$ cat config.mk
export PLATFORM = ihp-sg13g2
export DESIGN_NAME = adc_seq_csr_responder
export DESIGN_NICKNAME = d
export VERILOG_FILES = /design/src/rtl/adc_seq_csr_responder.sv
export SDC_FILE = /design/constraint.sdc
export NUM_CORES = 1
export LEC_CHECK = 0
export ABC_AREA = 1
export BUFFER_PORTS_ARGS = -buffer_cell sg13g2_buf_2
export CAP_MARGIN = 20
export CORE_AREA = 20 20 113 116
export DETAILED_ROUTE_END_ITERATION = 12
export DIE_AREA = 0 0 133 136
export PLACE_DENSITY = 0.77
export SLEW_MARGIN = 20
export SYNTH_ARGS = -nofsm -noshare
export SYNTH_HDL_FRONTEND = slang
export SYNTH_SLANG_ARGS = --single-unit
$ cat constraint.sdc
create_clock -name Clock_qsys -period 5.1 [get_ports Clock_qsys]
set_input_delay 0 -clock Clock_qsys [delete_from_list [all_inputs] [get_ports Clock_qsys]]
set_output_delay 0 -clock Clock_qsys [all_outputs]
set_load 0.02 [all_outputs]
$ cat src/rtl/adc_seq_csr_responder.sv
// ---------------------------------------------------------------------------
// adc_seq_csr_responder
//
// Avalon-MM CSR responder for the internal ADC sample sequencer. Holds the
// RUN/MODE control register and a status register (current slot, busy flag,
// completed-sequence count). While running, it walks a fixed slot table and
// issues one conversion command per slot to the ADC core over valid/ready.
//
// Ports
//   Clock_qsys       in   1       system clock
//   Reset_n          in   1       asynchronous active-low reset
//   AdcCsrAddress    in   1       0 = CONTROL, 1 = STATUS
//   AdcCsrReadEn     in   1       read strobe
//   AdcCsrReadData   out  32      registered read data (latency 1, held)
//   AdcCsrWriteEn    in   1       write strobe
//   AdcCsrWriteData  in   32      write data
//   CmdValid         out  1       conversion command valid
//   CmdChannel       out  CHAN_W  channel of the current slot
//   CmdSop           out  1       current slot is slot 0
//   CmdEop           out  1       current slot is the last slot
//   CmdReady         in   1       ADC core accepts the command
//   Busy             out  1       sequencer in ISSUE
// ---------------------------------------------------------------------------
module adc_seq_csr_responder #(
  parameter int NUM_SLOTS = 8,
  parameter int CHAN_W    = 5,
  parameter logic [NUM_SLOTS*CHAN_W-1:0] SLOT_CHANNELS =
    {5'd7, 5'd6, 5'd5, 5'd4, 5'd3, 5'd2, 5'd1, 5'd0},
  parameter int CYC_W     = 16
) (
  input  logic              Clock_qsys,
  input  logic              Reset_n,
  input  logic              AdcCsrAddress,
  input  logic              AdcCsrReadEn,
  output logic [31:0]       AdcCsrReadData,
  input  logic              AdcCsrWriteEn,
  input  logic [31:0]       AdcCsrWriteData,
  output logic              CmdValid,
  output logic [CHAN_W-1:0] CmdChannel,
  output logic              CmdSop,
  output logic              CmdEop,
  input  logic              CmdReady,
  output logic              Busy
);

  localparam logic [0:0] ST_IDLE  = 1'b0;
  localparam logic [0:0] ST_ISSUE = 1'b1;

  localparam int         SLOT_W    = 5;
  localparam int         TBL_DEPTH = 32;
  localparam logic [SLOT_W-1:0] LAST_SLOT = SLOT_W'(NUM_SLOTS - 1);

  logic [0:0]        state_q, state_d;
  logic [SLOT_W-1:0] slot_q, slot_d;
  logic              run_q, run_d;
  logic              mode_q, mode_d;
  logic              stop_pend_q, stop_pend_d;
  logic [CYC_W-1:0]  cnt_q, cnt_d;
  logic [31:0]       rdata_q, rdata_d;

  logic              issuing;
  logic              handshake;
  logic              last_slot;
  logic              wr_ctrl;
  logic              wr_stat;
  logic [31:0]       ctrl_word;
  logic [31:0]       status_word;

  // Only RUN and MODE are implemented in the write data.
  logic unused_wdata;
  assign unused_wdata = ^AdcCsrWriteData[31:2];

  // Slot table padded to the full 5-bit slot index range, so the lookup
  // index width matches the table depth for any legal NUM_SLOTS.
  logic [CHAN_W-1:0] chan_tbl [TBL_DEPTH];

  for (genvar i = 0; i < TBL_DEPTH; i++) begin : g_tbl
    if (i < NUM_SLOTS) begin : g_used
      assign chan_tbl[i] = SLOT_CHANNELS[i*CHAN_W +: CHAN_W];
    end else begin : g_pad
      assign chan_tbl[i] = '0;
    end
  end

  assign issuing   = (state_q == ST_ISSUE);
  assign handshake = issuing && CmdReady;
  assign last_slot = (slot_q == LAST_SLOT);
  assign wr_ctrl   = AdcCsrWriteEn && !AdcCsrAddress;
  assign wr_stat   = AdcCsrWriteEn &&  AdcCsrAddress;

  // Command outputs decode straight from flops, so an asynchronous reset
  // drops CmdValid immediately. Channel/Sop/Eop are gated to read 0 in IDLE.
  assign CmdValid       = issuing;
  assign CmdChannel     = issuing ? chan_tbl[slot_q] : '0;
  assign CmdSop         = issuing && (slot_q == '0);
  assign CmdEop         = issuing && last_slot;
  assign Busy           = issuing;
  assign AdcCsrReadData = rdata_q;

  always_comb begin
    ctrl_word               = '0;
    ctrl_word[0]            = run_q;
    ctrl_word[1]            = mode_q;

    status_word             = '0;
    status_word[4:0]        = slot_q;
    status_word[8]          = issuing;
    status_word[16 +: CYC_W] = cnt_q;
  end

  always_comb begin
    // NOTE: every next-state signal takes its current value first, so no
    // path through the branches below can leave one unassigned (no latches).
    state_d     = state_q;
    slot_d      = slot_q;
    run_d       = run_q;
    mode_d      = mode_q;
    stop_pend_d = stop_pend_q;
    cnt_d       = cnt_q;
    rdata_d     = rdata_q;

    case (state_q)
      ST_IDLE: begin
        slot_d = '0;
        if (wr_ctrl) begin
          run_d  = AdcCsrWriteData[0];
          mode_d = AdcCsrWriteData[1];
          if (AdcCsrWriteData[0]) state_d = ST_ISSUE;
        end
      end

      default: begin // ST_ISSUE
        if (wr_ctrl) begin
          run_d       = AdcCsrWriteData[0];
          mode_d      = AdcCsrWriteData[1];
          // RUN=0 lets the current sequence finish; RUN=1 cancels that.
          stop_pend_d = !AdcCsrWriteData[0];
        end

        if (handshake) begin
          if (!last_slot) begin
            slot_d = slot_q + SLOT_W'(1);
          end else begin
            slot_d      = '0;
            stop_pend_d = 1'b0;
            if (cnt_q != '1) cnt_d = cnt_q + CYC_W'(1);

            // A CONTROL write in the end cycle overrides the automatic
            // single-sequence clear and the pending stop.
            if (wr_ctrl) begin
              state_d = AdcCsrWriteData[0] ? ST_ISSUE : ST_IDLE;
            end else if (mode_q) begin
              run_d   = 1'b0;
              state_d = ST_IDLE;
            end else if (stop_pend_q) begin
              state_d = ST_IDLE;
            end
          end
        end
      end
    endcase

    // Clear wins over a coinciding increment.
    if (wr_stat) cnt_d = '0;

    // Reads sample the pre-write register values.
    if (AdcCsrReadEn) rdata_d = AdcCsrAddress ? status_word : ctrl_word;
  end

  // NOTE: sequential state is updated with non-blocking assignments only, so
  // every flop samples the values settled before the clock edge.
  always_ff @(posedge Clock_qsys or negedge Reset_n) begin
    if (!Reset_n) begin
      state_q     <= ST_IDLE;
      slot_q      <= '0;
      run_q       <= 1'b0;
      mode_q      <= 1'b0;
      stop_pend_q <= 1'b0;
      cnt_q       <= '0;
      rdata_q     <= '0;
    end else begin
      state_q     <= state_d;
      slot_q      <= slot_d;
      run_q       <= run_d;
      mode_q      <= mode_d;
      stop_pend_q <= stop_pend_d;
      cnt_q       <= cnt_d;
      rdata_q     <= rdata_d;
    end
  end

endmodule

Word level (Yosys, flattened, before mapping)
Memory sizes are Yosys's and may differ from the RTL's.
Cells that the tools add are included.

storage, ports and cells
  bits in registers = 57
  ROM bits = 160
  bits of input ports = 38
  output and inout port bits = 41
  word-level logic and storage cells = 57
  memories = 1

cells by class
  add/sub/neg operators = 2
  $lt $le $gt $ge = 1
  equal/unequal tests = 3
  mux-type cells = 29
  bitwise logic cells = 1
  reduce and logical (&&, ||, !) cells = 13

memories
  memory            words  bits a word  read ports  clocked after Yosys merged registers in  write ports  line  RTL
  (name not given)  32     5            1           0                                        0            94    assign CmdChannel = issuing ? chan_tbl[slot_q] : '0;

operators by type and width
  cell                                                                    count
  16-bit 2-to-1 mux                                                       5
  32-bit 2-to-1 mux                                                       1
  5-bit 2-to-1 mux                                                        6
  1-bit 2-to-1 mux                                                        17
  16-bit by 1-bit adder with 16-bit output (second input constant)        1
  16-bit != test (second input constant)                                  1
  2-bit nonzero test                                                      4
  6-bit greater-or-equal comparator (second input constant)               1
  5-bit inverter with 6-bit output                                        1
  5-bit by 1-bit adder with 5-bit output (second input constant)          1
  5-bit by 3-bit equality test with 1-bit output (second input constant)  1
  1-bit logical AND                                                       5
  5-bit zero test                                                         1
  4-bit AND reduction                                                     1
  1-bit zero test                                                         2
  2-bit by 1-bit != test with 1-bit output (second input constant)        1

Depth between registers and ports, before layout
Gate-level depths: netlist (run 1).

  word-level depth = 8
  mapped depth = 11
  mapped depth without buffers = 11

Worst setup path after synthesis (run 1)
Ideal clock, no wire load.

  path type = reg-to-reg
  start = reg cnt_q[1]
  end = reg cnt_q[10]
  setup time = 0.120 ns
  arrival = 1.507 ns
  required time = 4.980 ns
  setup slack = 3.473 ns
  stages on the path, launching flop included = 12
  buffers on the path = 1
  clock period less this slack = 1.627 ns
  cells stage by stage = dfrbpq_1 > nand2_2 > nor3_2 > nand4_1 > nor3_2 > nand4_1 > nor3_2 > nand3_1 > nand2_2 > buf_8 > nand3_1 > nand2_1

between the ends
  longest elaborated chain between the ends = 6
  elaborated cells between the ends (all ways) = 9
  classes of those cells = add/sub (1); eq/ne (1); mux (5); reduce/logical (2)

ends and longest elaborated chain
  element                                   line  RTL
  start: declaration                        58    logic [CYC_W-1:0] cnt_q, cnt_d;
  start signal: assignment                  187   cnt_q <= cnt_d;
  16-bit by 1-bit adder with 16-bit output  146   if (cnt_q != '1) cnt_d = cnt_q + CYC_W'(1);
  16-bit 2-to-1 mux                         146
  16-bit 2-to-1 mux                         141   if (!last_slot) begin
  16-bit 2-to-1 mux                         140   if (handshake) begin
  16-bit 2-to-1 mux                         122   case (state_q)
  16-bit 2-to-1 mux                         164   if (wr_stat) cnt_d = '0;

Parallel ways exist; a longest one is shown, timed or not. The select of a mux whose other input is x is not followed.
A chain may end at the register's enable or synchronous reset.

Final worst setup path (run 1)
  start = reg cnt_q[1]
  end = reg cnt_q[14]

Same word-level chain as after synthesis.

==> results of run 1 <==
registers in the layout, indices dropped and copies added (netlist names):
name,cells
AdcCsrReadData,22
stop_pend_q,1
run_q,1
cnt_q,16
mode_q,1
slot_q,5
Busy,1
cell families (layout without fill, tap and decap cells):
logic type	after synthesis	count (layout)	synth area share [%]
simple gates	127	127	25.7
buf+inv	57	105	8.80
flops	47	47	55.3
compound gates	36	36	7.93
xor+xnor	6	6	2.09
other cells	1	12	0.174
worst max-delay path, cell delays in order (launching register included):
cell and delay, ns:
dfrbpq_1 0.24, nand2_2 0.08, nor3_2 0.14, nand4_1 0.28, nor3_2 0.18, nand4_1 0.25
nor3_2 0.15, nand3_1 0.27, nand2_2 0.09, buf_1 0.17, inv_1 0.09, nand2_1 0.05
nand2_1 0.05
metrics by stage:
stage / power, uW / util [%] / hold WS [ns]
final: 847 / 56.5 / 0.0291
after global routing: 883 / 56.5 / 0.0149
after CTS: 853 / 56.5 / 0.0124
after detailed placement: 710 / 53.9 / 0.192
after global placement: 707 / 53.9 / 0.195
after floorplan: 658 / - / 0.0970
synth_stat cells:
cell type / n / area share [%]
dfrbpq_1: 47 / 55
nand2_2: 2 / 0.52
xnor2_1: 5 / 1.7
and2_1: 2 / 0.44
a21oi_1: 8 / 1.7
nor2b_1: 3 / 0.65
nor3_1: 11 / 2.4
a22oi_1: 2 / 0.52
nor4_1: 2 / 0.52
xor2_1: 1 / 0.35
nand4_1: 13 / 3.4
nand2_1: 57 / 9.9
nand3_1: 17 / 3.7
inv_1: 35 / 4.6
tielo: 1 / 0.17
nor3_2: 3 / 1.2
o21ai_1: 26 / 5.7
nor2_1: 17 / 3.0
buf_1: 21 / 3.7
buf_8: 1 / 0.57
area by class of cell:
type                            count  area share (%)
Clock buffer                        9            2.75
Clock inverter                      1           0.115
Inverter                           35            4.01
Multi-Input combinational cell    169            31.3
Sequential cell                    47            48.5
Tie cell                           12            1.83
Timing Repair Buffer               60            11.5
path summary, 6_finish.rpt:
path                               startpoint            endpoint  slack (ns)  depth (start not counted)
max in group asynchronous             Reset_n  AdcCsrReadData[27]        4.13                          5
setup reg to reg                     cnt_q[1]           cnt_q[14]        2.94                         12
min in group asynchronous             Reset_n           cnt_q[13]        0.34                          2
hold reg to reg            AdcCsrReadData[18]  AdcCsrReadData[18]        0.29                          2
hold / removal                  AdcCsrWriteEn              mode_q        0.03                          3
setup / recovery                     cnt_q[1]           cnt_q[14]        2.94                         12
per-layer routing:
metal,vias up,share of wire [%]
Metal1,1027,-
Metal2,835,53
Metal3,34,44
Metal4,0,2.6
Metal5,-,0
power breakdown:
part / switching, uW / total (uW) / internal, uW
Sequential: 22.2 / 568 / 546
Clock: 75.8 / 141 / 65.5
Combinational: 87.5 / 137 / 49.4
Total: 185 / 847 / 661
repair_timing:
action,in CTS,in global routing
hold buffers,5,0
setup buffers,0,0
endpoints found under the hold margin,9,0
==> impl_metrics.tcl, run 1 <==
set metrics [dict create \
    outcome "complete, no violations" \
    stdcell_count 333 \
    cts.sinks 47 \
    n_antenna_cell 0 \
    use_metal2_pct 15.3 \
    layout_setup_ws_ns 2.94 \
    areaGrowthSynthToFinish_pct 14.1 \
    antenna_found_initial 0 \
    finalInstanceArea_um2 4750 \
    vdd_drop_max_mv 1.76 \
    finalHoldViolations 0 \
    die-area_um2 18100 \
    cts_resized 0 \
    n_fill_cell 467 \
    drive_gt1_share_pct 15.0 \
    wl_metal4_um 191 \
    rsz0062_at_grt "false" \
    worstSetupPathType "flop to flop" \
    core_um2 8400 \
    tap_cells 0 \
    cp_data_arrival_time_ns 2.27 \
    hpwl_um 5760 \
    vias 1896 \
    die_h_um 136 \
    nNetsFinal 372 \
    grt_pass1_vias 1980 \
    gr-usage-metal4_pct 0.0540 \
    start_kind "flop" \
    final_cell_mix "57 x nand2_1, 47 x dfrbpq_1, 36 x inv_1, 36 x buf_2, 26 x o21ai_1" \
    layout_commonest_cell "nand2_1" \
    seq_area_um2 2300 \
    post-place-ws_ns 2.95 \
    powerDensity_nw_per_um2 178 \
    setup_viol 0 \
    path_clk_slew_ns 0.05 \
    clock_latency_ns 0.22 \
    dp_cells 318 \
    ant_nets 0 \
    placed_area_um2 4530 \
    relSlewSlack_pct 88.8 \
    critPathMaxFanout 8 \
    grt-ovfl-total 0 \
    multi_input_area_um2 1490 \
    row_count 24 \
    wl_per_cell_um 22.0 \
    firstDrtPassIters 4 \
    setup_tns_ns 0 \
    synthCells 274 \
    fin_worst_skew_ns 0.00636 \
    drt_iter0_drc 105 \
    wirelength_metal2_um 3880 \
    gp_congestion 0.526 \
    htreeDepth 3 \
    holdCritPathClass "input port to flop" \
    end_kind "flop" \
    avgSynthCellArea_um2 15.2 \
    busiest_layer "Metal2" \
    grt_pass1_wl_um 11800 \
    port_buffers 36 \
    min_period_ns 2.16 \
    die_w_um 133 \
    synth_seq_cells 47 \
    syn_area_um2 4160 \
    leakagePower_uw 0.249 \
    ys_seq_area_share_pct 55.3 \
    max_freq_mhz 463 \
    drt-vias-per-instance 5.69 \
    start_util_pct 49.5 \
    slew_violations 0 \
    critPathRequiredTime_ns 5.21 \
    fin_crit_sh_pct 42.4 \
    wl_metal3_um 3250 \
    wirelength_um 7320 \
    maxCapViolations 0 \
    worst_pin_slew_ns 0.280 \
    fanout_violations 0 \
    grt_max_degree 9 \
    yosysWarnings 1 \
    ios 79 \
    cts_inserted_buffers 9 \
    cts_tree "built" \
    use_metal3_pct 8.97 \
    cts_root_buf "buf_4" \
    drc 0 \
    cts.path.max_buffers 2 \
    grt_usage_pct 5.86 \
    yosysUniqueCellTypes 20 \
]
No activity file was read; power rests on OpenSTA's default activity.
==> run 2, diff against run 1 <==
clock period = 2 ns   (was 5.1 ns; I/O delays follow)
==> run 2 against run 1 <==
Compared with the run above: power rose to 2.6 times the previous value; combinational power rose to 2.7 times the previous value; sequential share of layout area down 0.46 points; die area did not move; global-route usage about the same; setup slack worse by 2.7 ns; largest power group unchanged; highest routed layer unchanged.
==> impl_metrics.tcl, run 2 (synthesis results as in run 1) <==
set metrics [dict create \
    start_kind "flop" \
    post-cts-setup-buffer-count 0 \
    wl_per_cell_um 21.6 \
    worst_pin_slew_ns 0.225 \
    n_fill_cell 447 \
    cpLargestDelayFamily "simple AND/OR/NAND/NOR gates" \
    p_sw_uw 485 \
    hold_path_end "mode_q" \
    die_h_um 136 \
    final_cell_mix "57 x nand2_1, 47 x dfrbpq_1, 37 x buf_2" \
    finalHoldViolations 0 \
    port_buffers 36 \
    drt_iter0_drc 115 \
    cts.sinks 47 \
    critPathRequiredTime_ns 2.11 \
    row_count 24 \
    worst-r2r-cell-count 11 \
    fin_crit_sh_pct 87.6 \
    seq_area_um2 2300 \
    cts_resized 0 \
    core_um2 8400 \
    setup_tns_ns 0 \
    critPathMaxFanout 7 \
    drt-vias-per-instance 5.78 \
    crit_slowest_cell "dfrbpq_1" \
    tap_cells 0 \
    die_w_um 133 \
    utilization_pct 57.1 \
    dp_cells 324 \
    worstHoldStart "AdcCsrWriteEn" \
    drive_gt1_share_pct 15.0 \
    cp_data_arrival_time_ns 1.86 \
    fin_worst_skew_ns 0.00616 \
    max_stage_delay_ns 0.24 \
    p_clk_share_pct 16.6 \
    die-area_um2 18100 \
    grt_pass1_vias 1926 \
    cts_inserted_buffers 9 \
    n_antenna_cell 0 \
    reg2reg_to "cnt_q[6]" \
    multi_input_area_um2 1490 \
    grt-ovfl-total 0 \
    relSlewSlack_pct 91.0 \
    finalPower_uw 2170 \
    fanout_violations 0 \
    htreeDepth 3 \
    cts.path.max_buffers 2 \
    cts_tree "built" \
    largest_reg_flops 22 \
    clock_latency_ns 0.23 \
    end_kind "flop" \
    slew_violations 0 \
    vdd_drop_max_mv 3.89 \
    holdCritPathClass "input port to flop" \
    pwr-share-seq_pct 66.2 \
    min_period_ns 1.75 \
    grt_max_degree 9 \
    cts_root_buf "buf_4" \
    max_freq_mhz 571 \
    ios 79 \
    drc 0 \
    nNetsFinal 378 \
    antenna_found_initial 0 \
    swShare_pct 22.3 \
    min_path_cells 3 \
    gp_congestion 0.520 \
    path_clk_slew_ns 0.05 \
    stdcell_count 339 \
    maxCapViolations 0 \
    areaGrowthSynthToFinish_pct 15.2 \
    placed_area_um2 4580 \
    rsz0062_at_grt "false" \
    grt_usage_pct 5.84 \
    rr_startpoint "cnt_q[1]" \
    pwr-share-comb_pct 17.2 \
    ant_nets 0 \
    leakagePower_uw 0.250 \
    outcome "complete, no violations" \
    grt_pass1_wl_um 11700 \
    worstSetupPathType "flop to flop" \
    layout_commonest_cell "nand2_1" \
    powerDensity_nw_per_um2 453 \
    vias 1961 \
    firstDrtPassIters 4 \
    start_util_pct 49.5 \
    finalInstanceArea_um2 4800 \
    crit_chain "nand2_2 > nor3_2 > nand4_1 > nor3_2 > nand4_1 > nor3_2 > nand3_1 > buf_1 > buf_1 > nand4_1 > nand2_1" \
    wirelength_um 7330 \
    cp.buffers_inverters 2 \
    setup_viol 0 \
    hpwl_um 5800 \
    hold_buffers 5 \
    rrSetupSlack_ns 0.25 \
    internal-power_uw 1690 \
]
-- run 2: metal layers --
layer   wire length, um  share of wire, %  GRT usage (%)
Metal5                0                 0              0
Metal4              245               3.3              0
Metal3             3210                44           8.78
Metal2             3880                53           15.6
-- run 2: worst max-delay path by stage --
stage / startpoint / end / slack [ns] / cells past startpoint
final: cnt_q[1] / cnt_q[6] / 0.25 / 11
after floorplan: cnt_q[1] / cnt_q[10] / 0.37 / 11
after detailed placement: cnt_q[1] / cnt_q[2] / 0.28 / 12
after global placement: cnt_q[1] / cnt_q[7] / 0.31 / 11
after CTS: cnt_q[1] / cnt_q[2] / 0.27 / 12
after global routing: cnt_q[0] / cnt_q[7] / 0.05 / 11
-- run 2: final cells by class --
type / instances / share of cell area, %
clock buffer: 9 / 2.72
multi-input combinational: 169 / 31.0
timing repair buffer: 66 / 12.3
clock inverter: 1 / 0.114
tie: 12 / 1.82
sequential: 47 / 48.0
inverter: 35 / 3.97
-- run 2: power by group through the flow --
stage / Clock, uW / Sequential, uW / Combinational, uW
floorplan: 0 / 1470 / 206
global placement: 0 / 1450 / 354
detailed placement: 0 / 1460 / 363
CTS: 370 / 1440 / 374
global route: 403 / 1450 / 411
finish: 361 / 1440 / 373
-- run 2: worst min-delay path: cells and delay by family --
kind | cells | cell delay, ns
AO/OA/AOI/OAI | 1 | 0.08
AND/OR/NAND/NOR | 1 | 0.08
buffers and inverters | 1 | 0.06
-- run 2: through the flow --
step	setup slack, ns	hold slack (ns)
global placement	0.310	0.195
floorplan	0.373	0.0970
global route	0.0546	0.0124
finish	0.248	0.0237
CTS	0.265	0.0152
detailed placement	0.279	0.193
==> run 3, diff against run 2 <==
CORE_AREA = 30 30 123 126   (was 20 20 113 116)
CTS_BUF_LIST = sg13g2_buf_8 sg13g2_buf_16   (was not set)
DIE_AREA = 0 0 153 156   (was 0 0 133 136)
SLEW_MARGIN = not set   (was 20)
==> run 3 against run 2 <==
Compared with the run above: clock skew down 0.0034 ns; setup slack better by 0.082 ns; combinational power down 7.8%; flip-flop and latch count unchanged; first-iteration DRC count down 24%; count of clock-buffer cells in the layout unchanged; critical path type unchanged; critical endpoint is now cnt_q[14].
==> impl_metrics.tcl, run 3 (synthesis results as in run 1) <==
set metrics [dict create \
    nNetsFinal 374 \
    layout_commonest_cell "nand2_1" \
    hold_buffers 0 \
    clock_latency_ns 0.17 \
    start_kind "flop" \
    row_count 25 \
    grt-ovfl-total 0 \
    use_metal2_pct 11.1 \
    hold_path_end "slot_q[0]" \
    die-area_um2 23900 \
    drive_gt1_share_pct 14.9 \
    cts_root_buf "buf_8" \
    worstHoldStart "CmdReady" \
    n_antenna_cell 0 \
    rsz0062_at_grt "false" \
    drc 0 \
    cts_tree "built" \
    slew_violations 0 \
    path_clk_slew_ns 0.03 \
    vias 1908 \
    core_um2 8750 \
    critPathRequiredTime_ns 2.05 \
    holdCritPathClass "input port to flop" \
    die_w_um 153 \
    ant_nets 0 \
    crit_slowest_cell "dfrbpq_1" \
    port_buffers 36 \
    largest_reg_flops 22 \
    cts.sinks 47 \
    ios 79 \
    areaGrowthSynthToFinish_pct 15.3 \
    gp_congestion 0.528 \
    grt_max_degree 9 \
    worst_pin_slew_ns 0.225 \
    leakagePower_uw 0.271 \
    fin_worst_skew_ns 0.00274 \
    drt_iter0_drc 87 \
    grt_usage_pct 4.43 \
    maxCapViolations 0 \
    cp_data_arrival_time_ns 1.72 \
    relSlewSlack_pct 91.0 \
    reg2reg_to "cnt_q[14]" \
    finalPower_uw 2350 \
    post-cts-setup-buffer-count 0 \
    critPathMaxFanout 7 \
    min_period_ns 1.67 \
    placed_area_um2 4580 \
    crit_chain "nand2_2 > nor3_2 > nand4_1 > nor3_2 > nand4_1 > nor3_2 > nand3_1 > nand2_2 > buf_1 > inv_1 > nand2_1 > nand2_1" \
    drt-vias-per-instance 5.70 \
    use_metal3_pct 7.08 \
    fin_crit_sh_pct 83.5 \
    grt_pass1_vias 1947 \
    grt_pass1_wl_um 11900 \
    cts_resized 0 \
    outcome "complete, no violations" \
    fanout_violations 0 \
    powerDensity_nw_per_um2 490 \
    hpwl_um 6090 \
    worst-r2r-cell-count 12 \
    path_common_cell "nor3_2" \
    tap_cells 0 \
    gr-usage-metal4_pct 0.0192 \
    worstSetupPathType "flop to flop" \
    cts.path.max_buffers 2 \
    setup_tns_ns 0 \
    final_cell_mix "57 x nand2_1, 47 x dfrbpq_1, 36 x inv_1, 36 x buf_2" \
    end_kind "flop" \
    firstDrtPassIters 4 \
    finalInstanceArea_um2 4800 \
    wl_per_cell_um 22.4 \
    wirelength_um 7500 \
    max_freq_mhz 599 \
    htreeDepth 3 \
    vdd_drop_max_mv 3.72 \
    setup_viol 0 \
    utilization_pct 54.8 \
    start_util_pct 47.6 \
    busiest_layer "Metal2" \
    cts_inserted_buffers 9 \
    rrSetupSlack_ns 0.33 \
    antenna_found_initial 0 \
    rr_startpoint "cnt_q[1]" \
    die_h_um 156 \
    max_stage_delay_ns 0.23 \
    min_path_cells 3 \
    finalHoldViolations 0 \
]
[run 3: changes by cell type in the layout (fill, tap and decap cells not counted), sizes merged]
| cell | delta |
|---|---|
| buf | +1 |
| dlygate4sd3 | -5 |
[run 3: how the worst max path moves through the flow]
| stage | startpoint | endpoint | slack, ns |
|---|---|---|---|
| floorplan | cnt_q[1] | cnt_q[10] | 0.37 |
| global placement | cnt_q[1] | cnt_q[5] | 0.36 |
| detailed placement | cnt_q[1] | cnt_q[14] | 0.34 |
| CTS | cnt_q[1] | cnt_q[14] | 0.31 |
| global route | cnt_q[1] | cnt_q[14] | 0.12 |
| finish | cnt_q[1] | cnt_q[14] | 0.33 |
[run 3: power by group]
group / internal [uW] / switching [uW]
clock: 332 / 218
combinational: 122 / 222
sequential: 1400 / 59.2
[run 3: layout make-up]
type	count	area, um^2
fill	479	3950
multi-input combinational	169	1490
tie	12	87.1
inverter	35	191
sequential	47	2300
timing repair buffer	62	515
clock inverter	1	5.44
clock buffer	9	212
[run 3: worst max-delay path: cells and delay by family, from the launching register on]
kind,cells,cell delay (ns)
buf+inv,2,0.18
flops,1,0.23
simple gates,10,1.14
[run 3: routing by layer]
layer / part of all wire (%) / wire length [um]
Metal4: 2.4 / 179
Metal2: 53 / 3980
Metal5: 0 / 0
Metal3: 45 / 3340
[run 3: through the flow]
step,setup WS [ns],cells,hold slack (ns)
finish,0.329,335,0.0312
global route,0.122,335,0.0230
CTS,0.310,335,0.0161
detailed placement,0.341,325,0.202
global placement,0.364,325,0.195
floorplan,0.373,285,0.0970
